==> config.mk <==
export PLATFORM = ihp-sg13g2
export DESIGN_NAME = cr16_flag_stack
export DESIGN_NICKNAME = d
export VERILOG_FILES = /design/src/rtl/cr16_pkg.sv /design/src/rtl/cr16_reg.sv /design/src/rtl/cr16_flag_stack.sv
export SDC_FILE = /design/constraint.sdc
export NUM_CORES = 1
export LEC_CHECK = 0
export BUFFER_PORTS_ARGS = -buffer_cell sg13g2_buf_4
export CAP_MARGIN = 10
export CELL_PAD_IN_SITES_DETAIL_PLACEMENT = 0
export CELL_PAD_IN_SITES_GLOBAL_PLACEMENT = 1
export CORE_MARGIN = 24
export CORE_UTILIZATION = 50
export DETAILED_ROUTE_END_ITERATION = 10
export PLACE_DENSITY_LB_ADDON = 0.1
export SKIP_LAST_GASP = 1
export SYNTH_ARGS = -nofsm -noshare
export SYNTH_HDL_FRONTEND = slang
export SYNTH_SLANG_ARGS = --single-unit
==> constraint.sdc <==
create_clock -name I_CLK -period 2 [get_ports I_CLK]
set_input_delay 0.1 -clock I_CLK [delete_from_list [all_inputs] [get_ports I_CLK]]
set_output_delay 0.1 -clock I_CLK [all_outputs]
set_load 0.02 [all_outputs]
==> src/rtl/cr16_pkg.sv <==
// Shared CR16 definitions: flag bit positions, default flag width and
// the push/pop request decode used by the flag stack.
package cr16_pkg;

    localparam int CR16_FLAG_W = 5;

    localparam int FLAG_C = 0;
    localparam int FLAG_L = 1;
    localparam int FLAG_F = 2;
    localparam int FLAG_Z = 3;
    localparam int FLAG_N = 4;

    // Encoding is {pop, push}
    typedef enum logic [1:0] {
        STK_IDLE = 2'b00,
        STK_PUSH = 2'b01,
        STK_POP  = 2'b10,
        STK_BOTH = 2'b11
    } stk_op_e;

    function automatic stk_op_e stk_decode(input logic push, input logic pop);
        return stk_op_e'({pop, push});
    endfunction

endpackage

==> src/rtl/cr16_reg.sv <==
// Generic register with asynchronous active-low clear.
module cr16_reg #(
    parameter int P_WIDTH = 1
) (
    input  logic               clk,
    input  logic               rst_n,
    input  logic [P_WIDTH-1:0] d,
    output logic [P_WIDTH-1:0] q
);

    always_ff @(posedge clk or negedge rst_n) begin
        if (!rst_n) q <= '0;
        else        q <= d;
    end

endmodule

==> src/rtl/cr16_flag_stack.sv <==
// Live CPU flag register with a small save/restore stack and sticky
// overflow/underflow error flags.
module cr16_flag_stack
    import cr16_pkg::*;
#(
    parameter int P_FLAG_WIDTH = CR16_FLAG_W,
    parameter int P_DEPTH      = 4
) (
    input  logic                         I_CLK,
    input  logic                         I_NRESET,
    input  logic                         I_ENABLE,
    input  logic [P_FLAG_WIDTH-1:0]      I_MASK,
    input  logic [P_FLAG_WIDTH-1:0]      I_FLAGS,
    input  logic                         I_PUSH,
    input  logic                         I_POP,
    input  logic                         I_CLEAR_ERR,
    output logic [P_FLAG_WIDTH-1:0]      O_FLAGS,
    output logic [$clog2(P_DEPTH+1)-1:0] O_DEPTH,
    output logic                         O_EMPTY,
    output logic                         O_FULL,
    output logic                         O_OVERFLOW,
    output logic                         O_UNDERFLOW
);

    localparam int DW = $clog2(P_DEPTH + 1);
    localparam int IW = (P_DEPTH > 1) ? $clog2(P_DEPTH) : 1;

    logic [P_FLAG_WIDTH-1:0] flags_q, flags_d;
    logic [P_FLAG_WIDTH-1:0] stack_q [P_DEPTH];
    logic [P_FLAG_WIDTH-1:0] stack_d [P_DEPTH];
    logic [DW-1:0]           depth_q, depth_d;
    logic                    ovf_q, ovf_d;
    logic                    unf_q, unf_d;

    logic          empty, full;
    logic          push_eff, pop_eff;
    logic          ovf_set, unf_set;
    logic [IW-1:0] wr_idx, rd_idx;
    stk_op_e       op;

    assign empty  = (depth_q == '0);
    assign full   = (depth_q == DW'(P_DEPTH));
    assign wr_idx = IW'(depth_q);
    assign rd_idx = IW'(depth_q - DW'(1));

    always_comb begin
        op       = stk_decode(I_PUSH, I_POP);
        push_eff = 1'b0;
        pop_eff  = 1'b0;
        ovf_set  = 1'b0;
        unf_set  = 1'b0;
        case (op)
            STK_PUSH: begin
                push_eff = !full;
                ovf_set  = full;
            end
            STK_POP: begin
                pop_eff = !empty;
                unf_set = empty;
            end
            default: ;
        endcase

        depth_d = depth_q;
        if (push_eff)     depth_d = depth_q + DW'(1);
        else if (pop_eff) depth_d = depth_q - DW'(1);

        // A restore overrides any concurrent ALU write
        flags_d = flags_q;
        if (pop_eff)       flags_d = stack_q[rd_idx];
        else if (I_ENABLE) flags_d = (flags_q & ~I_MASK) | (I_FLAGS & I_MASK);

        stack_d = stack_q;
        if (push_eff) stack_d[wr_idx] = flags_q;

        ovf_d = ovf_set | (ovf_q & ~I_CLEAR_ERR);
        unf_d = unf_set | (unf_q & ~I_CLEAR_ERR);
    end

    cr16_reg #(
        .P_WIDTH (P_FLAG_WIDTH)
    ) u_flags_reg (
        .clk   (I_CLK),
        .rst_n (I_NRESET),
        .d     (flags_d),
        .q     (flags_q)
    );

    always_ff @(posedge I_CLK or negedge I_NRESET) begin
        if (!I_NRESET) begin
            depth_q <= '0;
            ovf_q   <= 1'b0;
            unf_q   <= 1'b0;
        end else begin
            depth_q <= depth_d;
            ovf_q   <= ovf_d;
            unf_q   <= unf_d;
        end
    end

    // Storage is logically emptied by the depth reset; contents are kept
    always_ff @(posedge I_CLK) begin
        stack_q <= stack_d;
    end

    assign O_FLAGS     = flags_q;
    assign O_DEPTH     = depth_q;
    assign O_EMPTY     = empty;
    assign O_FULL      = full;
    assign O_OVERFLOW  = ovf_q;
    assign O_UNDERFLOW = unf_q;

endmodule
# Yosys cells after proc, flatten, opt, wreduce, memory -nomap -nowiden
# Index checks and enable logic that the tools add are counted.
# classes
n_eq_ne,3
n_bitwise,11
n_addsub,2
n_lt_le_gt_ge,3
reduce_logical,6
n_mux,14
# op_table
cell,count
$mux 5,5
$bwmux 20,1
$and 5x5->5,2
$bmux 5 s2,1
$demux 5 s2,1
$ge 3x3->1 const B,2
$mux 3,2
$not 2->3,2
$not 5->5,1
$or 5x5->5,1
$mux 1,4
$reduce_bool 2->1,2
$add 3x1->3 const B,1
$eq 3x3->1 const B,1
$logic_not 3->1,1
$lt 3x1->1 const B,1
$sub 3x1->3 const B,1
$and 1x1->1,2
$eq 2x1->1 const B,1
$eq 2x2->1 const B,1
$logic_not 1->1,2
$or 1x1->1,2
$logic_and 1x1->1,1
$not 1->1,1
# word_totals
elab_cells,47
in_bits,16
reg_bits,30
out_inout_bits,12

# Depth between registers and ports, before layout
# Gate-level depths: netlist of run 1.
# depth
word_depth,6
depth_mapped,5
depth_no_buf,3

# By module
# From an unflattened synthesis of run 1, not the netlist that was laid out.
# hier_totals
cells_unflattened,105
area_unflattened_um2,2620.0
# modules_own_cells
mod,cells_per_inst,area_per_inst_um2,n_inst
cr16_flag_stack,100,2375.0,1
cr16_reg,5,244.9,1

# Least setup slack after synthesis of run 1
# No wires, ideal clock.
# synth_path
path_kind,register to register
startpoint,reg depth_q[0] (netlist: O_DEPTH[0])
endpoint,reg u_flags_reg.q[1]
period_less_slack_ns,1.015
slack_ns,0.985
path_stages_with_launch,5
arrival_time_ns,0.893
setup_ns,0.122
t_required_ns,1.878
cell_sequence,dfrbpq_1 -> buf_16 -> nor3_2 -> nand2b_2 -> mux2_1
# synth_lines
element,line_no,rtl
start: declaration,cr16_flag_stack.sv:31,"logic [DW-1:0] depth_q, depth_d;"
start signal: assignment,cr16_flag_stack.sv:95,depth_q <= depth_d;
$logic_not 3->1 *,cr16_flag_stack.sv:41,assign empty = (depth_q == '0);
net O_EMPTY,cr16_flag_stack.sv:19,"output logic O_EMPTY,"
$logic_not 1->1 *,cr16_flag_stack.sv:58,pop_eff = !empty;
$mux 1 *,cr16_flag_stack.sv:52,case (op)
$mux 5 or $reduce_bool 2->1 (tied branches),n/a,
end signal: assignment,cr16_reg.sv:12,if (!rst_n) q <= '0;
end signal: assignment,cr16_reg.sv:13,else q <= d;
end: declaration,cr16_reg.sv:8,output logic [P_WIDTH-1:0] q
# The timed path passes the listed nets; every way through them passes the cells marked *. The select of a mux whose other input is x is not followed.
# A chain may end at the register's enable or synchronous reset.

# Final worst setup path of run 1
# layout_path
startpoint,reg depth_q[1] (netlist: O_DEPTH[1])
endpoint,reg stack_q[7] (netlist bit)
# layout_via
elab_chain_cells,6
# layout_lines
element,line_no,rtl
$not 2->3 (implied by the code),cr16_flag_stack.sv:74,if (push_eff) stack_d[wr_idx] = flags_q;
$ge 3x3->1 (implied by the code) or $lt 3x1->1 (tied branches),cr16_flag_stack.sv:74,
$logic_and 1x1->1 (implied by the code),cr16_flag_stack.sv:74,
$mux 5 (implied by the code),cr16_flag_stack.sv:74,
$demux 5 s2,cr16_flag_stack.sv:74,
$bwmux 20,cr16_flag_stack.sv:74,
end signal: assignment,cr16_flag_stack.sv:103,stack_q <= stack_d;
end: declaration,cr16_flag_stack.sv:29,logic [P_FLAG_WIDTH-1:0] stack_q [P_DEPTH];
# Parallel ways exist; a longest one is shown, timed or not.

==> results.py, run 1 <==
metrics = {
    "detailed_routing": {
        "count_of_unresolved_drc_violations_after_routing": 0,
        "detailedRoute.firstPassIterationCount": 4,
        "dr_wl_metal4_um": 58,
        "route.detailed.wl_per_inst_um": 27.8,
        "metal3_wirelength_mm": 1.99,
        "finalWirelength_mm": 4.73,
        "via_per_inst": 5.80,
        "ant_nets": 0,
        "drt-metal2-wl_mm": 2.67,
        "vias": 986,
        "detailedRoute.firstIterationViolations": 39,
    },
    "global_route": {
        "grt_first_pass_wirelength_mm": 7.37,
        "gr-usage-all-layers_pct": 4.79,
        "globalRoutemetal4Util_pct": 0,
        "antenna_violations_before_repair": 0,
        "groute.layer.metal3.usage_pct": 7.22,
        "peak_usage_layer_in_the_global_routing_report": "Metal2",
        "first_global_vias": 1091,
        "globalRoutemetal2Util_pct": 12.6,
        "global_route.overflow_total": 0,
        "grt_start_max_net_pins": 9,
    },
    "cells_and_area": {
        "fin_util_pct": 66.6,
        "syn_to_final_growth_pct": 23.8,
        "nets": 186,
        "drive_gt1_share_pct": 24.7,
        "diodes": 0,
        "most-common-layout-cells": "buf_4 (36), dfrbpq_1 (30), mux2_1 (29)",
        "fin_area_sq_um": 3310,
        "final_common_cell": "buf_4",
    },
    "synth": {
        "synth.top_cell.area_share_pct": 55.0,
        "synth_top_area_cell": "dfrbpq_1",
        "synth.lib_cells_used.distinct": 25,
        "synth_seq_area_share_pct": 55.0,
        "synth_area_leaders": "dfrbpq_1 (55%), mux2_1 (20%), mux4_1 (5.7%)",
        "syn_area_per_cell_sq_um": 23.8,
        "synthesis.instances": 112,
        "yosys_register_bits": 30,
        "synth-warning-count": 1,
        "syn-cell-area_sq_um": 2670,
    },
    "floorplanning": {
        "die_area_sq_um": 14700,
        "ios": 28,
        "die_width_um": 121,
        "core.rowCount": 18,
        "chipHeight_um": 121,
        "initial_standard_cell_utilization_of_the_core_pct": 53.8,
        "core_area_sq_um": 4960,
        "tapcell.inserted": 0,
    },
    "placement": {
        "post-dp-hpwl_mm": 3.59,
        "finalWeightedCongestion": 0.465,
        "placement.io_buffers": 27,
        "place_worst_setup_slack_ns": 0.787,
        "placement.cell_area_sq_um": 3160,
    },
    "power": {
        "power.static_leakage_nw": 125,
        "design_power_total_mw": 2.30,
        "p_comb_share_pct": 29.2,
        "internal_power_mw": 1.76,
        "powerDensity_nw_per_um2": 694,
        "share_seq_of_total_power_pct": 57.3,
        "clock_power_share_pct": 13.5,
        "peakVddDrop_mv": 5.82,
        "switching_power_mw": 0.540,
        "power.switching_fraction_pct": 23.5,
    },
    "timing": {
        "period_minus_slack_ns": 1.22,
        "max_clock_freq_mhz": 820,
        "final.setup.tns_ns": 0,
        "fin_ws_ns": 0.781,
        "timing.clock.skew_ns": 0.00304,
        "rsz0062_at_grt": "false",
        "finalSetupViolations": 0,
        "finalMaxSlewViolations": 0,
        "tightest_slew_ns": 0.269,
        "fanout_violations": 0,
        "post-route-period-util_pct": 61.0,
        "final-hold-violation-count": 0,
        "slew_headroom_pct": 89.3,
    },
    "cts": {
        "insertion_delay_of_the_later_clocked_pin_in_the_worst_skew_pair_ns": 0.22,
        "clock-root-buffer": "buf_4",
        "post_cts.repair.setup_buffers": 0,
        "cts.repair.resized": 0,
        "path_clk_slew_ns": 0.04,
        "cts.path.max_buffers": 2,
        "cts-buffers-inserted": 9,
        "cts_max_level": 3,
        "tritoncts": "done",
        "cts_num_sinks": 30,
        "cts-hold-fix-buffers": 0,
    },
    "worst_setup_path": {
        "crit_family": "simple AND/OR/NAND/NOR gates",
        "worstPathCellList": "buf_1 -> nor2b_1 -> and2_1 -> mux2_1",
        "critical-path-max-stage-delay_ns": 0.27,
        "timing.critical_path.slowest_stage_cell": "dfrbpq_1",
        "critical_path_buf_inv_count": 1,
        "critical_path.reg2reg.startpoint": "O_DEPTH[1]$_DFFE_PN0P_",
        "worstSetupEndpointType": "flip-flop",
        "worst_ep_arrival_time_ns": 1.32,
        "critical_path.startpoint_type": "flip-flop",
        "critPathLaunch": "O_DEPTH[1]$_DFFE_PN0P_",
        "timing.critical_path.fanout_max": 8,
        "cp_data_required_time_ns": 2.10,
        "worstSetupPathType": "flip-flop to flip-flop",
        "ff2ff_setup_slack_ns": 0.78,
    },
    "run": {
        "drv.max_cap_violation_count": 0,
    },
    "worst_hold_path": {
        "hold_path.class": "input pin to asynchronous set/reset pin",
    },
    "outcome": {
        "status": "finished clean",
    },
}
==> final timing paths <==
check	to	cells past startpoint
max	stack_q[7]$_DFFE_PP_	4
min reg2reg	stack_q[1]$_DFFE_PP_	1
max reg2reg	stack_q[7]$_DFFE_PP_	4
min	O_OVERFLOW$_DFF_PN0_	1
max in group asynchronous	u_flags_reg.q[1]$_DFFE_PN0P_	2
min in group I_CLK	O_UNDERFLOW$_DFF_PN0_	3
==> layout make-up <==
cell class | count | area, sq um
fill | 239 | 1660
multi-input combinational | 75 | 1110
timing repair buffer | 32 | 428
inverter | 2 | 10.9
sequential | 30 | 1470
clock inverter | 2 | 10.9
tie | 20 | 145
clock buffer | 9 | 131
==> Yosys cell counts (all sizes together) <==
| master | count |
|---|---|
| nor2 | 4 |
| nand2 | 7 |
| a221oi | 4 |
| mux2 | 29 |
| a21oi | 2 |
| buf | 4 |
| nor3 | 1 |
| nand3 | 1 |
| dfrbpq | 30 |
| inv | 2 |
| a22oi | 1 |
| a21o | 3 |
| mux4 | 4 |
| nand3b | 1 |
| xnor2 | 1 |
| nor2b | 6 |
| o21ai | 3 |
| and2 | 3 |
| nand2b | 5 |
| tiehi | 1 |
==> registers in the layout, summed over array words and instances, names as in the netlist <==
signal         flops
O_OVERFLOW         1
u_flags_reg.q      5
O_UNDERFLOW        1
O_DEPTH            3
stack_q           20
==> through the flow <==
step           hold slack, ns  instances
5_1_grt                0.0403        170
6_report               0.0603        170
3_3_place_gp            0.278        159
2_1_floorplan           0.197        131
3_5_place_dp            0.280        159
4_1_cts                0.0543        170
==> per-layer routing <==
layer   part of all wire, %  vias up
Metal4                  1.2        2
Metal3                   42       13
Metal1                    -      529
Metal2                   56      442
Metal5                 0.25        -
==> cells by family after synthesis <==
kind of cell              share of synthesized area (%)
muxes                                              25.4
DFF                                                55.0
and+or+nand+nor                                    9.92
AOI/OAI and AO/OA                                  5.71
buffers and inverters                              3.13
xor gates and xnor gates                          0.543
other                                             0.272
==> power groups by stage <==
stage                     Clock, mW  Sequential, mW  Combinational, mW
after global routing          0.338            1.34              0.729
after detailed placement          0            1.33              0.677
after floorplan                   0            1.33              0.462
final                         0.309            1.32              0.671
after CTS                     0.315            1.32              0.683
after global placement            0            1.32              0.665
==> worst reg2reg max path, stage by stage (launching register included) <==
cell and delay, ns:
dfrbpq_1 0.27, buf_1 0.26, nor2b_1 0.17, and2_1 0.21, mux2_1 0.20
Power figures use the tool's default switching activity.
==> run 2, diff against run 1 <==
- ABC_AREA: not set -> 1
- CORE_UTILIZATION: 50 -> 39
- clock period: 2 -> 1.1 ns (I/O delays scaled with it)
==> run 2 against run 1 <==
Sequential cell count unchanged. Synthesized area increased by 0.34%. Critical path type unchanged. Largest power group unchanged. Utilization decreased by 14 points.
==> results.py, run 2 <==
metrics = {
    "synth": {
        "synth_area_leaders": "dfrbpq_1 (55%), nand2_1 (13%), o21ai_1 (11%)",
        "yosys.cell_count.top_type": "nand2_1",
        "synth.top_cell.area_share_pct": 54.8,
        "synth.lib_cells_used.distinct": 18,
        "synth_simple_gate_area_share_pct": 25.1,
        "combinational_family_with_the_most_area_after_synthesis": "simple AND/OR/NAND/NOR gates",
        "synth_seq_area_share_pct": 54.8,
        "yosys_register_bits": 30,
        "synth-warning-count": 1,
        "post_synth_most_frequent_cells": "nand2_1 (49), o21ai_1 (33), dfrbpq_1 (30), inv_1 (19), nor2b_1 (10)",
        "synth_top_area_cell": "dfrbpq_1",
        "syn-cell-area_sq_um": 2680,
        "syn_area_per_cell_sq_um": 15.1,
        "yosys.area_share.xor_xnor_pct": 0.542,
        "synth_ff_type": "dfrbpq_1",
        "muxShareOfSynthArea_pct": 0,
        "synthesis.instances": 178,
        "area_fraction_in_compound_gates_after_synthesis_pct": 13.2,
    },
    "detailed_routing": {
        "via_per_inst": 5.09,
        "drt-metal2-wl_mm": 2.71,
        "ant_nets": 0,
        "detailedRoute.firstIterationViolations": 35,
        "metal3_wirelength_mm": 2.30,
        "count_of_unresolved_drc_violations_after_routing": 0,
        "finalWirelength_mm": 5.22,
        "vias": 1241,
        "route.detailed.wl_per_inst_um": 21.4,
        "dr_wl_metal4_um": 197,
        "detailedRoute.firstPassIterationCount": 4,
    },
    "worst_setup_path": {
        "worstRegToRegCells": 6,
        "ff2ff_setup_slack_ns": 0.11,
        "worstPathCellList": "inv_1 -> nand2_2 -> nand2_2 -> buf_1 -> nor3_1 -> nor2b_1",
        "crit_family": "simple AND/OR/NAND/NOR gates",
        "cp_data_required_time_ns": 1.20,
        "timing.critical_path.fanout_max": 7,
        "cell_mode_on_critical_path": "nand2_2",
        "critical_path.reg2reg.startpoint": "O_DEPTH[2]$_DFFE_PN0P_",
        "critical_path.startpoint_type": "flip-flop",
        "worst_r2r_endpoint": "u_flags_reg.q[3]$_DFFE_PN0P_",
        "worstSetupEndpointType": "flip-flop",
        "critical-path-max-stage-delay_ns": 0.24,
        "timing.critical_path.slowest_stage_cell": "dfrbpq_1",
        "worst_ep_arrival_time_ns": 1.09,
        "critical_path_buf_inv_count": 2,
        "worstSetupPathType": "flip-flop to flip-flop",
    },
    "global_route": {
        "gr-usage-all-layers_pct": 4.37,
        "grt_first_pass_wirelength_mm": 8.04,
        "antenna_violations_before_repair": 0,
        "grt_start_max_net_pins": 9,
        "global_route.overflow_total": 0,
        "first_global_vias": 1256,
    },
    "power": {
        "design_power_total_mw": 4.05,
        "internal_power_mw": 2.93,
        "switching_power_mw": 1.12,
        "peakVddDrop_mv": 20.0,
        "powerDensity_nw_per_um2": 1190,
        "power.static_leakage_nw": 209,
        "share_seq_of_total_power_pct": 57.2,
        "p_comb_share_pct": 28.9,
        "clock_power_share_pct": 13.9,
        "power.switching_fraction_pct": 27.6,
    },
    "floorplanning": {
        "initial_standard_cell_utilization_of_the_core_pct": 40.9,
        "chipHeight_um": 131,
        "core_area_sq_um": 6550,
        "ios": 28,
        "die_area_sq_um": 17100,
        "die_width_um": 131,
        "tapcell.inserted": 0,
        "core.rowCount": 21,
    },
    "worst_hold_path": {
        "hold_path.class": "input pin to flip-flop",
        "hold_path_end": "O_UNDERFLOW$_DFF_PN0_",
        "min_delay_path_depth": 3,
        "hold_start": "I_CLEAR_ERR",
    },
    "placement": {
        "placement.io_buffers": 27,
        "finalWeightedCongestion": 0.513,
        "post-dp-hpwl_mm": 4.12,
    },
    "outcome": {
        "status": "finished clean",
    },
    "cts": {
        "cts.repair.resized": 0,
        "insertion_delay_of_the_later_clocked_pin_in_the_worst_skew_pair_ns": 0.22,
        "cts.path.max_buffers": 2,
        "clock-root-buffer": "buf_4",
        "tritoncts": "done",
        "cts-buffers-inserted": 9,
        "cts_num_sinks": 30,
        "path_clk_slew_ns": 0.04,
        "cts_max_level": 3,
    },
    "timing": {
        "finalMaxSlewViolations": 0,
        "final.setup.tns_ns": 0,
        "timing.clock.skew_ns": 0.00470,
        "finalSetupViolations": 0,
        "slew_headroom_pct": 89.8,
        "final-hold-violation-count": 0,
        "post-route-period-util_pct": 89.6,
        "rsz0062_at_grt": "false",
        "fanout_violations": 0,
        "period_minus_slack_ns": 0.986,
        "tightest_slew_ns": 0.256,
        "max_clock_freq_mhz": 1010,
    },
    "cells_and_area": {
        "drive_gt1_share_pct": 20.1,
        "syn_to_final_growth_pct": 27.5,
        "fillers": 406,
        "diodes": 0,
        "nets": 260,
        "most-common-layout-cells": "nand2_1 (49), buf_4 (37), o21ai_1 (33)",
        "largest_reg_flops": 20,
        "final_common_cell": "nand2_1",
        "top_register": "stack_q",
        "fin_util_pct": 52.1,
    },
    "run": {
        "drv.max_cap_violation_count": 0,
    },
}
==> run 2: area by class of cell <==
class | instances | area (sq um) | share of cell area [%]
Clock buffer | 9 | 131 | 3.82
Clock inverter | 2 | 10.9 | 0.319
Inverter | 21 | 122 | 3.56
Multi-Input combinational cell | 123 | 1040 | 30.4
Sequential cell | 30 | 1470 | 43.0
Tie cell | 20 | 145 | 4.25
Timing Repair Buffer | 39 | 499 | 14.6
==> run 2: how the worst max path moves through the flow <==
stage,startpoint,endpoint,slack [ns],cells after the start
global placement,O_DEPTH[2]$_DFFE_PN0P_,u_flags_reg.q[3]$_DFFE_PN0P_,0.12,6
detailed placement,O_DEPTH[2]$_DFFE_PN0P_,u_flags_reg.q[3]$_DFFE_PN0P_,0.09,6
floorplan,O_DEPTH[1]$_DFFE_PN0P_,stack_q[15]$_DFFE_PP_,0.18,5
finish,O_DEPTH[2]$_DFFE_PN0P_,u_flags_reg.q[3]$_DFFE_PN0P_,0.11,6
global route,O_DEPTH[1]$_DFFE_PN0P_,stack_q[4]$_DFFE_PP_,0.04,5
CTS,O_DEPTH[2]$_DFFE_PN0P_,u_flags_reg.q[3]$_DFFE_PN0P_,0.09,6
==> run 2: stage by stage <==
| step | instance area [sq um] | std cells | hold slack, ns | setup WS, ns |
|---|---|---|---|---|
| 2_1_floorplan | 2820 | 197 | 0.152 | 0.175 |
| 3_3_place_gp | 3260 | 232 | 0.241 | 0.125 |
| 5_1_grt | 3420 | 244 | 0.0394 | 0.0395 |
| 6_report | 3420 | 244 | 0.0481 | 0.114 |
| 3_5_place_dp | 3260 | 232 | 0.240 | 0.0929 |
| 4_1_cts | 3400 | 243 | 0.00708 | 0.0925 |
==> run 2: worst reg2reg max path, delay by kind of cell (launching register included) <==
family / cells / stage delay, ns
AND/OR/NAND/NOR: 4 / 0.38
buffers and inverters: 2 / 0.26
flip-flops: 1 / 0.24
==> run 2: layer usage <==
layer / share of wire (%) / global-route usage (%)
Metal5: 0.23 / 0
Metal4: 3.8 / 0
Metal3: 44 / 6.80
Metal2: 52 / 11.2
==> run 2: repair_timing <==
item | in CTS | in global routing
hold buffers | 0 | 1
endpoints found under the hold margin | 0 | 2
setup buffers | 0 | 0
==> run 2: cells by family (layout without fill, tap and decap cells) <==
kind of cell,count (synthesis),count (layout)
AND/OR/NAND/NOR,83,83
AO/OA/AOI/OAI,39,39
flip-flops,30,30
buffers and inverters,24,71
other,1,20
XOR/XNOR,1,1
==> run 2: power groups by stage <==
stage	Sequential, mW	Combinational [mW]	Clock (mW)
6_report	2.32	1.17	0.562
5_1_grt	2.37	1.33	0.632
4_1_cts	2.32	1.20	0.582
3_5_place_dp	2.33	1.20	0
3_3_place_gp	2.32	1.19	0
2_1_floorplan	2.37	0.659	0
==> run 3, diff against run 2 <==
- ABC_AREA: 1 -> not set
- CORE_UTILIZATION: 39 -> 42
==> run 3 against run 2 <==
Sequential power rose by 3%. Clock power rose by 3%. Clock-buffer cell count did not move. Via count fell by 18%. Worst hold slack got worse by 0.014 ns. Clock skew fell by 0.00074 ns. Combinational power rose by 9%. Wire length fell by 4.4%. First-iteration DRC count fell by 17%. Die area fell by 4.8%. Utilization rose by 3.6 points.
==> results.py, run 3 (same netlist as run 1, synthesis figures left out) <==
metrics = {
    "cts": {
        "insertion_delay_of_the_later_clocked_pin_in_the_worst_skew_pair_ns": 0.22,
        "cts-buffers-inserted": 9,
        "cts_max_level": 3,
        "cts_num_sinks": 30,
        "path_clk_slew_ns": 0.04,
        "cts.path.max_buffers": 2,
        "clock-root-buffer": "buf_4",
        "tritoncts": "done",
    },
    "worst_setup_path": {
        "worst_r2r_endpoint": "stack_q[0]$_DFFE_PP_",
        "cp_data_required_time_ns": 1.04,
        "critical_path.reg2reg.startpoint": "O_DEPTH[0]$_DFFE_PN0P_",
        "critical_path.startpoint_type": "flip-flop",
        "worstSetupEndpointType": "primary output",
        "worstRegToRegCells": 3,
        "worstSetupPathType": "flip-flop to primary output",
        "timing.critical_path.fanout_max": 7,
        "ff2ff_setup_slack_ns": 0.13,
        "worst_ep_arrival_time_ns": 0.97,
    },
    "detailed_routing": {
        "finalWirelength_mm": 4.99,
        "detailedRoute.firstPassIterationCount": 4,
        "route.detailed.wl_per_inst_um": 28.7,
        "vias": 1020,
        "detailedRoute.firstIterationViolations": 29,
        "via_per_inst": 5.86,
        "count_of_unresolved_drc_violations_after_routing": 0,
        "ant_nets": 0,
    },
    "global_route": {
        "groute.layer.metal3.usage_pct": 7.52,
        "globalRoutemetal4Util_pct": 0,
        "first_global_vias": 1092,
        "gr-usage-all-layers_pct": 4.65,
        "grt_start_max_net_pins": 9,
        "grt_first_pass_wirelength_mm": 7.83,
        "global_route.overflow_total": 0,
        "peak_usage_layer_in_the_global_routing_report": "Metal2",
        "globalRoutemetal2Util_pct": 11.5,
        "antenna_violations_before_repair": 0,
    },
    "floorplanning": {
        "initial_standard_cell_utilization_of_the_core_pct": 44.3,
        "die_width_um": 128,
        "chipHeight_um": 128,
        "ios": 28,
        "tapcell.inserted": 0,
        "die_area_sq_um": 16300,
        "core.rowCount": 20,
        "core_area_sq_um": 6020,
    },
    "cells_and_area": {
        "fin_util_pct": 55.7,
        "most-common-layout-cells": "buf_4 (37), dfrbpq_1 (29), mux2_1 (29)",
        "nets": 190,
        "top_register": "stack_q",
        "drive_gt1_share_pct": 26.4,
        "syn_to_final_growth_pct": 25.7,
        "final_common_cell": "buf_4",
        "diodes": 0,
        "largest_reg_flops": 20,
    },
    "timing": {
        "slew_headroom_pct": 89.0,
        "finalSetupViolations": 0,
        "fanout_violations": 0,
        "fin_ws_ns": 0.0742,
        "period_minus_slack_ns": 1.03,
        "tightest_slew_ns": 0.277,
        "final-hold-violation-count": 0,
        "finalMaxSlewViolations": 0,
        "post-route-period-util_pct": 93.3,
        "max_clock_freq_mhz": 975,
        "timing.clock.skew_ns": 0.00396,
    },
    "worst_hold_path": {
        "hold_path.class": "input pin to flip-flop",
        "hold_start": "I_CLEAR_ERR",
        "hold_path_end": "O_UNDERFLOW$_DFF_PN0_",
        "min_delay_path_depth": 3,
    },
    "power": {
        "power.static_leakage_nw": 186,
        "peakVddDrop_mv": 6.08,
        "powerDensity_nw_per_um2": 1260,
    },
    "placement": {
        "finalWeightedCongestion": 0.486,
        "placement.io_buffers": 27,
        "place_worst_setup_slack_ns": 0.102,
        "post-dp-hpwl_mm": 3.80,
    },
    "outcome": {
        "status": "finished clean",
    },
    "run": {
        "drv.max_cap_violation_count": 0,
    },
}
-- run 3: metrics by stage --
stage               cell area [sq um]  total power [mW]  TNS (ns)  instances  hold WS, ns
CTS                              3330              4.26         0        172       0.0104
global placement                 3180              3.65         0        161        0.242
detailed placement               3180              3.67         0        161        0.243
global route                     3360              4.45  -0.00297        174       0.0182
floorplan                        2810              3.26         0        131        0.152
finish                           3360              4.23         0        174       0.0342
-- run 3: worst max-delay path, cell delays in order (launching register included) --
cell	delay [ns]
dfrbpq_2	0.21
buf_2	0.11
buf_4	0.11
nor2_1	0.09
and2_1	0.12
buf_4	0.10
-- run 3: area by class of cell --
cell class / instances / area [sq um]
Timing Repair Buffer: 36 / 477
Sequential cell: 30 / 1470
Fill cell: 333 / 2670
Inverter: 2 / 10.9
Clock inverter: 2 / 10.9
Tie cell: 20 / 145
Multi-Input combinational cell: 75 / 1110
Clock buffer: 9 / 131
-- run 3: how the worst max path moves through the flow --
stage	from	end	slack (ns)	cells past startpoint
floorplan	O_DEPTH[0]$_DFFE_PN0P_	u_flags_reg.q[1]$_DFFE_PN0P_	0.08	4
global placement	O_DEPTH[1]$_DFFE_PN0P_	u_flags_reg.q[0]$_DFFE_PN0P_	0.12	5
detailed placement	O_DEPTH[0]$_DFFE_PN0P_	u_flags_reg.q[2]$_DFFE_PN0P_	0.10	3
CTS	O_DEPTH[1]$_DFFE_PN0P_	O_FULL	0.03	5
global route	O_DEPTH[1]$_DFFE_PN0P_	O_FULL	-0.003	5
finish	O_DEPTH[1]$_DFFE_PN0P_	O_FULL	0.07	5
-- run 3: layer usage --
layer,wire [um],vias to the layer above,part of all wire [%]
Metal2,2640,468,53
Metal5,0,-,0
Metal1,-,537,-
Metal4,76,0,1.5
Metal3,2270,15,45
-- run 3: what timing repair did --
action | CTS | global route
hold buffers | 0 | 1
gates resized for setup | 1 | 2
setup endpoints to repair | 1 | 1
setup buffers | 0 | 1
hold endpoints to repair | 0 | 2
cloned | 0 | 0
-- run 3: report_power, final --
part | internal (mW) | total (mW) | switching, mW
registers | 2.15 | 2.38 | 0.232
clock network | 0.304 | 0.579 | 0.275
logic | 0.770 | 1.27 | 0.496
total | 3.22 | 4.23 | 1.00
